### src/rtl/riscv_run_controller_if.sv
// Program-load stream from the host plus the instruction-memory write port it drives.
// The controller takes the slave side; the host/loader takes the master side.
interface riscv_run_controller_if #(
   parameter int unsigned ADDR_W = 6
);
   logic              load_valid;
   logic              load_ready;
   logic [31:0]       load_data;
   logic              load_last;
   logic              imem_we;
   logic [ADDR_W-1:0] imem_waddr;
   logic [31:0]       imem_wdata;

   modport master (
      output load_valid, load_data, load_last,
      input  load_ready, imem_we, imem_waddr, imem_wdata
   );

   modport slave (
      input  load_valid, load_data, load_last,
      output load_ready, imem_we, imem_waddr, imem_wdata
   );
endinterface

### src/rtl/riscv_run_controller.sv
// Boot/run sequencer: loads a program into imem with the core held in reset, then runs
// the core until its PC leaves the program or the cycle watchdog expires.
module riscv_run_controller #(
   parameter int unsigned ADDR_W     = 6,
   parameter int unsigned CNT_W      = 16,
   parameter int unsigned MAX_CYCLES = 1000
) (
   input  logic                     clk,
   input  logic                     rst,
   input  logic                     start,
   riscv_run_controller_if.slave    ldr,
   output logic                     core_rst,
   output logic                     core_run,
   input  logic [31:0]              pc_in,
   output logic                     busy,
   output logic                     done,
   output logic                     timeout,
   output logic [ADDR_W:0]          prog_len,
   output logic [CNT_W-1:0]         cycles_run
);

   typedef enum logic [1:0] {
      ST_IDLE,
      ST_LOAD,
      ST_RUN,
      ST_DONE
   } state_e;

   state_e            state_q, state_d;
   logic [ADDR_W:0]   prog_len_q, prog_len_d;
   logic [CNT_W-1:0]  cycles_run_q, cycles_run_d;
   logic              timeout_q, timeout_d;
   logic              core_rst_q, core_rst_d;
   logic              core_run_q, core_run_d;
   logic              busy_q, busy_d;
   logic              done_q, done_d;
   logic              load_ready_q, load_ready_d;

   logic              xfer;
   logic              pc_end;
   logic [CNT_W-1:0]  cycles_inc;
   logic [29:0]       pc_word;
   logic              unused_pc_lsb;

   assign pc_word       = pc_in[31:2];
   assign unused_pc_lsb = ^pc_in[1:0];
   assign xfer          = ldr.load_valid & load_ready_q;
   assign pc_end        = (pc_word >= 30'(prog_len_q));
   assign cycles_inc    = cycles_run_q + CNT_W'(1);

   always_comb begin
      state_d      = state_q;
      prog_len_d   = prog_len_q;
      cycles_run_d = cycles_run_q;
      timeout_d    = timeout_q;
      unique case (state_q)
         ST_IDLE, ST_DONE: begin
            if (start) begin
               state_d    = ST_LOAD;
               prog_len_d = '0;
               timeout_d  = 1'b0;
            end
         end
         ST_LOAD: begin
            if (xfer) begin
               prog_len_d = prog_len_q + 1'b1;
               if (ldr.load_last || (prog_len_q[ADDR_W-1:0] == '1)) begin
                  state_d      = ST_RUN;
                  cycles_run_d = '0;
               end
            end
         end
         ST_RUN: begin
            // The exit cycle (PC already past the program) is not counted as a run cycle.
            if (pc_end) begin
               state_d   = ST_DONE;
               timeout_d = 1'b0;
            end else begin
               cycles_run_d = cycles_inc;
               if (cycles_inc == CNT_W'(MAX_CYCLES)) begin
                  state_d   = ST_DONE;
                  timeout_d = 1'b1;
               end
            end
         end
         default: state_d = ST_IDLE;
      endcase

      // Outputs are decoded from the next state so they are registered with it.
      core_rst_d   = (state_d == ST_IDLE) || (state_d == ST_LOAD);
      core_run_d   = (state_d == ST_RUN);
      busy_d       = (state_d == ST_LOAD) || (state_d == ST_RUN);
      done_d       = (state_d == ST_DONE);
      load_ready_d = (state_d == ST_LOAD);
   end

   always_ff @(posedge clk) begin
      if (rst) begin
         state_q      <= ST_IDLE;
         prog_len_q   <= '0;
         cycles_run_q <= '0;
         timeout_q    <= 1'b0;
         core_rst_q   <= 1'b1;
         core_run_q   <= 1'b0;
         busy_q       <= 1'b0;
         done_q       <= 1'b0;
         load_ready_q <= 1'b0;
      end else begin
         state_q      <= state_d;
         prog_len_q   <= prog_len_d;
         cycles_run_q <= cycles_run_d;
         timeout_q    <= timeout_d;
         core_rst_q   <= core_rst_d;
         core_run_q   <= core_run_d;
         busy_q       <= busy_d;
         done_q       <= done_d;
         load_ready_q <= load_ready_d;
      end
   end

   assign ldr.load_ready = load_ready_q;
   assign ldr.imem_we    = xfer;
   assign ldr.imem_waddr = prog_len_q[ADDR_W-1:0];
   assign ldr.imem_wdata = ldr.load_data;

   assign core_rst   = core_rst_q;
   assign core_run   = core_run_q;
   assign busy       = busy_q;
   assign done       = done_q;
   assign timeout    = timeout_q;
   assign prog_len   = prog_len_q;
   assign cycles_run = cycles_run_q;

endmodule
### src/flat_wrapper.sv
// flat-port wrapper written by rule: the top's interface ports become plain ports
module riscv_run_controller_flat 
#(
   parameter int unsigned ADDR_W     = 6,
   parameter int unsigned CNT_W      = 16,
   parameter int unsigned MAX_CYCLES = 1000
)
  (clk, rst, start, core_rst, core_run, pc_in, busy, done, timeout, prog_len, cycles_run, ldr_load_valid, ldr_load_data, ldr_load_last, ldr_load_ready, ldr_imem_we, ldr_imem_waddr, ldr_imem_wdata);
  riscv_run_controller_if #(.ADDR_W(ADDR_W)) ldr_i ();
  input  logic clk;
  input  logic rst;
  input  logic start;
  output logic core_rst;
  output logic core_run;
  input  logic [31:0] pc_in;
  output logic busy;
  output logic done;
  output logic timeout;
  output logic [ADDR_W:0] prog_len;
  output logic [CNT_W-1:0] cycles_run;
  input wire logic [$bits(ldr_i.load_valid)-1:0] ldr_load_valid;
  input wire logic [$bits(ldr_i.load_data)-1:0] ldr_load_data;
  input wire logic [$bits(ldr_i.load_last)-1:0] ldr_load_last;
  output wire logic [$bits(ldr_i.load_ready)-1:0] ldr_load_ready;
  output wire logic [$bits(ldr_i.imem_we)-1:0] ldr_imem_we;
  output wire logic [$bits(ldr_i.imem_waddr)-1:0] ldr_imem_waddr;
  output wire logic [$bits(ldr_i.imem_wdata)-1:0] ldr_imem_wdata;
  assign ldr_i.load_valid = ldr_load_valid;
  assign ldr_i.load_data = ldr_load_data;
  assign ldr_i.load_last = ldr_load_last;
  assign ldr_load_ready = ldr_i.load_ready;
  assign ldr_imem_we = ldr_i.imem_we;
  assign ldr_imem_waddr = ldr_i.imem_waddr;
  assign ldr_imem_wdata = ldr_i.imem_wdata;
  riscv_run_controller #(.ADDR_W(ADDR_W), .CNT_W(CNT_W), .MAX_CYCLES(MAX_CYCLES)) u_core (.clk(clk), .rst(rst), .start(start), .ldr(ldr_i), .core_rst(core_rst), .core_run(core_run), .pc_in(pc_in), .busy(busy), .done(done), .timeout(timeout), .prog_len(prog_len), .cycles_run(cycles_run));
endmodule
### config.mk
export PLATFORM = ihp-sg13g2
export DESIGN_NAME = riscv_run_controller_flat
export DESIGN_NICKNAME = d
export VERILOG_FILES = /design/src/rtl/riscv_run_controller_if.sv /design/src/rtl/riscv_run_controller.sv /design/src/flat_wrapper.sv
export SDC_FILE = /design/constraint.sdc
export NUM_CORES = 1
export LEC_CHECK = 0
export BUFFER_PORTS_ARGS = -buffer_cell sg13g2_buf_2
export CORE_ASPECT_RATIO = 0.7
export CORE_UTILIZATION = 30
export CTS_CLUSTER_SIZE = 8
export DETAILED_ROUTE_END_ITERATION = 7
export GPL_ROUTABILITY_DRIVEN = 0
export SYNTH_ARGS = -nofsm -noshare
export SYNTH_HDL_FRONTEND = slang
export SYNTH_SLANG_ARGS = --single-unit
### constraint.sdc
create_clock -name clk -period 4.33 [get_ports clk]
set_clock_uncertainty 0.15 [all_clocks]
set_input_delay 1.299 -clock clk [delete_from_list [all_inputs] [get_ports clk]]
set_output_delay 1.299 -clock clk [all_outputs]
set_load 0.02 [all_outputs]
# Yosys cells after proc, flatten, opt, wreduce, memory -nomap -nowiden
# Index checks and enable logic that the tools add are counted.
# word_totals
reg_bits,31
input_bits,69
output_inout_bits,68
elab_cells,55
# classes
add_sub_neg,2
magnitude_cmp,1
n_eq_ne,13
muxes,17
n_bitwise,1
n_reduce_logical,12
# ops
op,n
$mux 16,3
$pmux 16 s2,1
$ge 30x7->1,1
$add 16x1->16 const B,1
$eq 16x10->1 const B,1
$mux 7,2
$pmux 7 s2,1
$mux 2,5
$eq 2x2->1 const B,4
$add 7x1->7 const B,1
$eq 6x6->1 const B,1
$ne 2x2->1 const B,3
$pmux 2 s3,1
$reduce_and 3->1,2
$reduce_bool 2->1,3
$eq 2x1->1 const B,2
$logic_not 2->1,2
$reduce_and 4->1,1
$logic_or 1x1->1,3
$mux 1,3
$ne 3x1->1 const B,1
$ne 2x1->1 const B,1
$pmux 1 s2,1
$reduce_or 2->1,1
$and 1x1->1,1

# Depth between registers and ports, before layout
# Gate-level depths: netlist of run 1.
# depth
word_depth,7
ltp_mapped,9

# Least setup slack after synthesis of run 1
# No wires, ideal clock.
# synth_timing
path_kind,input -> output
start,input port ldr_load_valid
end,output port ldr_imem_we
arrival_ns,1.416
required_ns,2.881
setup_slack_ns,1.465
stages,1
cell_sequence,and2_1
# synth_between
elab_chain_cells,1
# synth_lines
element,line_no,source
"start, declared",flat_wrapper.sv:21,input wire logic [$bits(ldr_i.load_valid)-1:0] ldr_load_valid;
$and 1x1->1,riscv_run_controller.sv:47,assign xfer = ldr.load_valid & load_ready_q;
"end, declared",flat_wrapper.sv:25,output wire logic [$bits(ldr_i.imem_we)-1:0] ldr_imem_we;
# Every way passes these cells.

# Worst setup path in the final report of run 1
# Ends and elaborated chain as after synthesis.

==> results of run 1 <==
[final timing paths]
kind                                                         from                                end  slack [ns]  cells past startpoint
worst max register to register    u_core.prog_len[1]$_SDFFE_PP0P_  u_core.cycles_run[9]$_SDFFE_PP0P_        2.46                      9
worst min register to register  u_core.cycles_run[2]$_SDFFE_PP0P_  u_core.cycles_run[2]$_SDFFE_PP0P_        0.18                      2
worst min-delay path            u_core.cycles_run[2]$_SDFFE_PP0P_  u_core.cycles_run[2]$_SDFFE_PP0P_        0.18                      2
worst max-delay path                               ldr_load_valid                        ldr_imem_we        1.35                      3
[synth_stat cells, drive strengths merged]
master  instances
nand3b          8
nand4           6
or4             2
and4            3
nor2           18
o21ai          28
buf            44
nand3          11
inv            11
nor4           12
nor2b           5
or2             5
nor3            6
a21o           11
a21oi          26
a22oi           2
and2            7
dfrbpq         31
and3            4
tiehi           1
nand2b          9
mux2            2
nand2          15
[power by group through the flow]
stage	sequential, mW	clock (mW)	combinational [mW]
global placement	0.395	0	0.0380
floorplan	0.396	0	0.0360
CTS	0.390	0.153	0.0390
finish	0.390	0.147	0.0394
global route	0.390	0.164	0.0442
detailed placement	0.395	0	0.0387
[worst max-delay path, cell delays in order]
cell and delay (ns):
buf_2 0.06, and2_1 0.08, buf_2 0.09
[registers in the layout (all words and copies together) (netlist names)]
signal / cells
u_core.cycles_run: 16
u_core.prog_len: 7
u_core.state_q: 2
u_core.busy: 1
u_core.core_rst: 1
u_core.core_run: 1
u_core.done: 1
u_core.ldr.load_ready: 1
u_core.timeout: 1
[final cells by class]
type                       instances  area (um2)
fill                             795        7650
multi-input combinational        180        1820
sequential                        31        1520
timing repair buffer              78         693
tie                               31         225
clock buffer                       9         131
inverter                          11        61.7
clock inverter                     1        5.44
[kinds of logic (layout without fill, tap and decap cells)]
kind of cell | Yosys count | count (layout) | synth area share (%)
buffers and inverters | 55 | 99 | 11.3
AOI/OAI and AO/OA | 67 | 67 | 17.7
DFF | 31 | 31 | 40.3
muxes | 2 | 2 | 0.962
other | 1 | 31 | 0.192
and+or+nand+nor | 111 | 111 | 29.6
[metal layers]
metal | GRT usage (%) | up-vias | share of wire, %
Metal2 | 11.4 | 862 | 46
Metal3 | 9.97 | 28 | 52
Metal1 | - | 1044 | -
Metal5 | 0 | - | 0
Metal4 | 0.0875 | 0 | 1.3
[placed cells by master, fill, tap and decap left out]
master / n
a21oi_1: 23
nor3_1: 5
nor2_2: 1
inv_2: 1
nor2_1: 17
and3_1: 4
and2_1: 7
inv_1: 11
a22oi_1: 2
nand2_1: 15
buf_4: 9
nor2b_1: 5
o21ai_1: 28
tiehi: 31
mux2_1: 2
or4_1: 2
nand2b_1: 9
nor4_1: 7
nor4_2: 5
nand4_1: 6
buf_2: 70
dfrbpq_1: 31
nand3b_1: 8
buf_1: 8
a21o_1: 11
and4_1: 3
or2_1: 5
nor3_2: 1
nand3_1: 11
a21oi_2: 3
==> metrics, run 1 <==
Hold WS 0.181 ns; CTS Buf Count 9; Sw Ratio 16.3%; via count slightly below 2k; pin count of the biggest net entering global routing 9; DR WL Metal4 approximately 110 um; clock network power share roughly 25%; syn avg cell area ~14 um2; Internal slightly below 500 uW; number of remaining DRC errors 0; number of hold violations in the final report 0; Pwr Total a little under 600 uW; Metal2 WL roughly 3800 um; Worst IR Drop VDD around 0.0011 V; leading area contributor after synthesis dfrbpq_1; status complete, no violations; total global-route track usage roughly 5.3%; synth top area cells dfrbpq_1, buf_1, o21ai_1, a21oi_1, a21o_1; Clk Latency, worst-skew pair between 0.2 and 0.25 ns; Max-Cap Viols 0; first drt pass iteration count 4; Post-CTS Resized 0; CP Capture Type primary output; cell area after synthesis roughly 3800 um2; total gr overflow 0; CTS Sinks 31; Seq pwr share around two thirds; Vias/cell approximately 5.7; PwrDens around 130 nW/um2; max-slew headroom at the worst pin between 80% and 90%; clock buffer depth 2; cells after synthesis 267; Comb power frac about 6.8%; leak pwr between 400 and 500 nW; die area roughly 22,000 um2; row count 24; crit path max fanout 2; Critical Path Source Type input pin; DR iter-0 viols 53; Arr. time, crit path about 1.5 ns; antenna violations before repair 0; Yosys warning count 1; DP Area ~4300 um2; Die Y 129 um; vias in the first global route between 2k and 2.5k; H-tree levels 3; post-placement setup slack between 1 and 1.5 ns; Final Setup Violations 0; chip width ~170 um; Seq/Total Area, Yosys between 40% and 50%; Setup WS post-layout roughly 1.3 ns; setup_tns 0 ns; Area Growth Syn to Fin 18.1%; number of port buffers 70; Period minus WS final between 2 and 3 ns; Yosys top cell area share between 40% and 50%; worst min path class flop to flop; max-fanout violation count 0; Final period util 68.9%; worst setup path class input pin to primary output; Layout Nets slightly above 400; final core utilization a little under two fifths; Initial Utilization a little over 30%; global-route wire length before repair about 13,000 um; CTS tree built; Design Area, Final between 4000 and 5000 um2; CTS Hold Buffers Added 0; RSZ-0062 raised after global routing no; Net Sw Power 93.9 uW; FMAX 335 MHz; # IOs between 100 and 150; Slew Viols, Final 0; antenna cells 0; Worst-path clk slew about 0.030 ns; detailed-placement wirelength estimate between 6000 and 7000 um; Worst Tran Pin Value between 0.3 and 0.4 ns; total wire length a little over 8000 um; core footprint 12,100 um2; setup bufs post-CTS 0; Metal3 wire len about 4300 um; drt wl/cell 24.2 um; Tapcell Cnt 0; Seq cells post-synth 31; proportion of layout cells with a drive suffix above 1 about a quarter; root buffer cell buf_4; Non-Filler Instances between 300 and 400; Req. time, crit path 2.88 ns; Synth cell types 31; DP Cell Count roughly 330; Detail Route Antenna Nets 0
No activity file was read; power rests on OpenSTA's default activity.
==> inputs of run 2 (changes only) <==
==> constraint.sdc (replaced) <==
create_clock -name clk -period 2.8 [get_ports clk]
set_clock_uncertainty 0.15 [all_clocks]
set_input_delay 0.84 -clock clk [delete_from_list [all_inputs] [get_ports clk]]
set_output_delay 0.84 -clock clk [all_outputs]
set_load 0.02 [all_outputs]
==> metrics, run 2 (synthesized netlist as in run 1, its figures left out) <==
post-placement setup slack 0.354 ns (-0.993 ns); Period minus WS final 2.24 ns; clock buffer depth 2 (unchanged); core footprint 12,100 um2 (unchanged); die area 21,800 um2 (unchanged); Arr. time, crit path 2.20 ns (+0.67 ns); detailed-placement wirelength estimate 6550 um (-0.70%); Layout Nets 413 (+0.49%); worst reg2reg endpoint u_core.cycles_run[9]$_SDFFE_PP0P_; chip width 169 um (unchanged); Pwr Total 893 uW (+55%); H-tree levels 3 (unchanged); PwrDens 200 nW/um2 (+54%); antenna violations before repair 0 (unchanged); CP Capture Type flop; worst setup path class input pin to flop; status complete, no violations; max-slew headroom at the worst pin 85.9% (-0.34 points); Tapcell Cnt 0 (unchanged); CTS Hold Buffers Added 0 (unchanged); Initial Utilization 31.1% (unchanged); first drt pass iteration count 4 (unchanged); Final Setup Violations 0 (unchanged); total wire length 8180 um (-0.97%); WHS Path Cells 2 (unchanged); vias in the first global route 2,102 (+1.0%); reg2reg start u_core.prog_len[1]$_SDFFE_PP0P_; CTS Buf Count 9 (unchanged); CTS tree built; Reg2Reg Setup Slack 1.00 ns (-1.46 ns); RSZ-0062 raised after global routing no; Detail Route Antenna Nets 0 (unchanged); total gr overflow 0 (unchanged); Worst IR Drop VDD 0.00151 V (+43%); Worst Reg-to-Reg Cells 9 (unchanged); setup_tns 0 ns (unchanged); Vias/cell 5.61 (-1.0%); commonest cells after routing, fill and taps aside buf_2, dfrbpq_1, tiehi, o21ai_1, a21oi_1; row count 24 (unchanged); max-fanout violation count 0 (unchanged); Worst-path clk slew 0.03 ns (about the same); crit path max fanout 8 (+6); leak pwr 491 nW (-0.98%); WHS Endpoint u_core.cycles_run[2]$_SDFFE_PP0P_; Max-Cap Viols 0 (unchanged); antenna cells 0 (unchanged); Clk Latency, worst-skew pair 0.23 ns (about the same); Final period util about four fifths; commonest non-fill, non-tap cell in the layout buf_2; via count 1,925 (-0.47%); Req. time, crit path 2.76 ns (-0.12 ns); setup bufs post-CTS 0 (unchanged); Setup WS post-layout 0.559 ns (-0.789 ns); Worst Tran Pin Value 0.353 ns (+0.00851 ns); number of remaining DRC errors 0 (unchanged); CTS Sinks 31 (unchanged); # IOs 137 (unchanged); Area Growth Syn to Fin 18.6%; Slew Viols, Final 0 (unchanged); root buffer cell buf_4; pin count of the biggest net entering global routing 9 (unchanged); Critical Path Source Type input pin; Design Area, Final 4470 um2 (+0.37%); Die Y 129 um (unchanged); proportion of layout cells with a drive suffix above 1 26.5% (+0.14 points); worst hold start u_core.cycles_run[2]$_SDFFE_PP0P_; number of port buffers 70 (unchanged); drt wl/cell 23.9 um (-1.5%); DP Area 4330 um2 (+0.38%); number of hold violations in the final report 0 (unchanged); max reg flops 16 (unchanged); global-route wire length before repair 12,800 um (+0.12%); worst min path class flop to flop; FMAX between 400 and 500 MHz; DR iter-0 viols 90 (+70%); total global-route track usage 5.39% (+0.042 points); Post-CTS Resized 0 (unchanged)
==> run 2: cell types whose count changed in the layout (fill, tap and decap cells not counted) <==
cell | previous run | this run
buf_1 | 8 | 9
buf_2 | 70 | 71
==> run 2: per-layer routing <==
metal   part of all wire [%]  track usage, %  wire length, um
Metal2                    47            11.7             3860
Metal3                    52            9.96             4270
Metal4                  0.64          0.0875               52
Metal5                 0.037               0                3
==> run 2: through the flow <==
stage	instances	hold slack [ns]	utilization [%]
floorplan	297	0.206	-
global placement	333	0.173	35.8
global route	343	0.222	36.9
CTS	343	0.194	36.9
finish	343	0.196	36.9
detailed placement	333	0.182	35.8
==> run 2: worst max-delay path by stage <==
stage / from / to / slack [ns] / depth (start not counted)
after global placement: pc_in[16] / u_core.cycles_run[3]$_SDFFE_PP0P_ / 0.39 / 8
after detailed placement: pc_in[16] / u_core.cycles_run[3]$_SDFFE_PP0P_ / 0.35 / 8
after floorplan: pc_in[25] / u_core.cycles_run[11]$_SDFFE_PP0P_ / 0.66 / 7
after CTS: pc_in[16] / u_core.cycles_run[3]$_SDFFE_PP0P_ / 0.59 / 8
after global routing: pc_in[12] / u_core.cycles_run[3]$_SDFFE_PP0P_ / 0.46 / 9
final: pc_in[16] / u_core.cycles_run[3]$_SDFFE_PP0P_ / 0.56 / 8
==> run 2: cell type report <==
type	instances	area (um2)
clock inverter	1	5.44
fill	808	7640
inverter	11	61.7
tie	31	225
sequential	31	1520
timing repair buffer	80	709
multi-input combinational	180	1820
clock buffer	9	131
==> run 2: where the power goes <==
part / internal [mW] / switching (mW)
Sequential: 0.602 / 0.00195
Combinational: 0.0256 / 0.0354
Clock: 0.118 / 0.109
Total: 0.746 / 0.147
==> run 2: worst max-delay path, stage by stage <==
cell,delay [ns]
buf_2,0.06
nor4_1,0.17
nand4_1,0.36
nor3_2,0.20
a21o_1,0.16
buf_1,0.19
o21ai_1,0.08
a21o_1,0.13
==> inputs of run 3 (changes only) <==
==> constraint.sdc (replaced) <==
create_clock -name clk -period 1.93 [get_ports clk]
set_clock_uncertainty 0.15 [all_clocks]
set_input_delay 0.579 -clock clk [delete_from_list [all_inputs] [get_ports clk]]
set_output_delay 0.579 -clock clk [all_outputs]
set_load 0.02 [all_outputs]
==> metrics, run 3 (synthesized netlist as in run 1, its figures left out) <==
total wire length 8300 um (+1.4%); Clk Latency, worst-skew pair 0.23 ns (about the same); Design Area, Final 4600 um2 (+2.8%); Worst IR Drop VDD 0.00277 V (+83%); CTS tree built; commonest non-fill, non-tap cell in the layout buf_2; Initial Utilization 31.1% (unchanged); leak pwr 483 nW (-1.7%); Final period util roughly nine tenths; Arr. time, crit path 1.67 ns (-0.53 ns); detailed-placement wirelength estimate 6780 um (+3.6%); Worst Reg-to-Reg Cells 7 (-2); Reg2Reg Setup Slack 0.28 ns (-0.72 ns); global-route wire length before repair 12,800 um (+0.34%); pin count of the biggest net entering global routing 9 (unchanged); Post-CTS Resized 0 (unchanged); # IOs 137 (unchanged); DR iter-0 viols 117 (+30%); max reg flops 16 (unchanged); worst hold start u_core.cycles_run[2]$_SDFFE_PP0P_; register area 1520 um2 (unchanged); number of remaining DRC errors 0 (unchanged); PwrDens 282 nW/um2 (+41%); antenna cells 0 (unchanged); core footprint 12,100 um2 (unchanged); setup_tns 0 ns (unchanged); die area 21,800 um2 (unchanged); WHS Endpoint u_core.cycles_run[2]$_SDFFE_PP0P_; final core utilization 38.0% (+1.0 points); via count 1,982 (+3.0%); CTS Buf Count 9 (unchanged); worst min path class flop to flop; total global-route track usage 5.40% (+0.014 points); Layout Nets 425 (+2.9%); max-fanout violation count 0 (unchanged); antenna violations before repair 0 (unchanged); Req. time, crit path 1.89 ns (-0.87 ns); Area Growth Syn to Fin 21.9%; proportion of layout cells with a drive suffix above 1 27.0% (+0.51 points); Worst-path clk slew 0.04 ns (about the same); CTS Hold Buffers Added 0 (unchanged); post-placement setup slack -0.0236 ns (-0.378 ns); Tapcell Cnt 0 (unchanged); status complete, no violations; DP Area 4460 um2 (+2.9%); CTS Sinks 31 (unchanged); Period minus WS final between 1.5 and 2 ns; number of hold violations in the final report 0 (unchanged); first drt pass iteration count 4 (unchanged); Die Y 129 um (unchanged); Max-Cap Viols 0 (unchanged); chip width 169 um (unchanged); vias in the first global route 2,105 (+0.14%); FMAX 584 MHz; worst reg2reg endpoint u_core.core_run$_SDFF_PP0_; number of port buffers 70 (unchanged); RSZ-0062 raised after global routing no; clock buffer depth 2 (unchanged); root buffer cell buf_4; commonest cells after routing, fill and taps aside buf_2, dfrbpq_1, tiehi, o21ai_1, a21oi_1; Worst Tran Pin Value 0.282 ns (-0.0711 ns); Final Setup Violations 0 (unchanged); setup bufs post-CTS 0 (unchanged); Multi-input gate area 1820 um2 (unchanged); worst setup path class input pin to flop; filler instances 807 (-0.12%); reg2reg start u_core.cycles_run[1]$_SDFFE_PP0P_; crit path max fanout 8 (unchanged); Slew Viols, Final 0 (unchanged); CP Capture Type flop; max-slew headroom at the worst pin 88.8% (+2.8 points); Detail Route Antenna Nets 0 (unchanged); Setup WS post-layout 0.217 ns (-0.341 ns); total gr overflow 0 (unchanged); H-tree levels 3 (unchanged); row count 24 (unchanged); Vias/cell 5.58 (-0.52%); WHS Path Cells 2 (unchanged); Critical Path Source Type input pin; drt wl/cell 23.4 um (-2.0%)
[run 3: changes by cell type in the layout (fill, tap and decap cells not counted), sizes merged]
cell / delta
buf: +12
[run 3: layer usage]
metal | wire [um] | vias up | global-route usage, %
Metal1 | - | 1073 | -
Metal4 | 109 | 0 | 0.0875
Metal3 | 4290 | 30 | 10.0
Metal2 | 3900 | 879 | 11.7
Metal5 | 0 | - | 0
[run 3: power breakdown]
group          total, mW  switching [mW]  internal [mW]
clock              0.329           0.157          0.172
sequential         0.876         0.00284          0.873
combinational     0.0920          0.0520         0.0400
total               1.30           0.212           1.08
[run 3: through the flow]
stage | hold slack (ns) | instances | power, mW
after floorplan | 0.206 | 297 | 0.968
after global placement | 0.173 | 345 | 0.975
after detailed placement | 0.176 | 345 | 0.977
after CTS | 0.186 | 355 | 1.31
after global routing | 0.204 | 355 | 1.35
final | 0.181 | 355 | 1.30
[run 3: worst max-delay path by stage]
stage | depth (start not counted) | endpoint | start
3_3_place_gp | 10 | u_core.cycles_run[1]$_SDFFE_PP0P_ | pc_in[25]
3_5_place_dp | 9 | u_core.cycles_run[11]$_SDFFE_PP0P_ | pc_in[25]
5_1_grt | 10 | u_core.cycles_run[1]$_SDFFE_PP0P_ | pc_in[25]
6_report | 9 | u_core.cycles_run[11]$_SDFFE_PP0P_ | pc_in[25]
2_1_floorplan | 7 | u_core.cycles_run[11]$_SDFFE_PP0P_ | pc_in[25]
4_1_cts | 9 | u_core.cycles_run[11]$_SDFFE_PP0P_ | pc_in[25]
[run 3: critical path: stages]
cell     delay (ns)
buf_2          0.06
nor4_2         0.13
and2_1         0.11
nand4_1        0.12
buf_4          0.11
or4_1          0.21
buf_4          0.11
o21ai_1        0.10
a21o_1         0.13
[run 3: layout make-up]
| type | count | share of cell area (%) |
|---|---|---|
| Clock buffer | 9 | 2.84 |
| Multi-Input combinational cell | 180 | 39.6 |
| Sequential cell | 31 | 33.0 |
| Timing Repair Buffer | 92 | 18.2 |
| Clock inverter | 1 | 0.118 |
| Tie cell | 31 | 4.89 |
| Inverter | 11 | 1.34 |
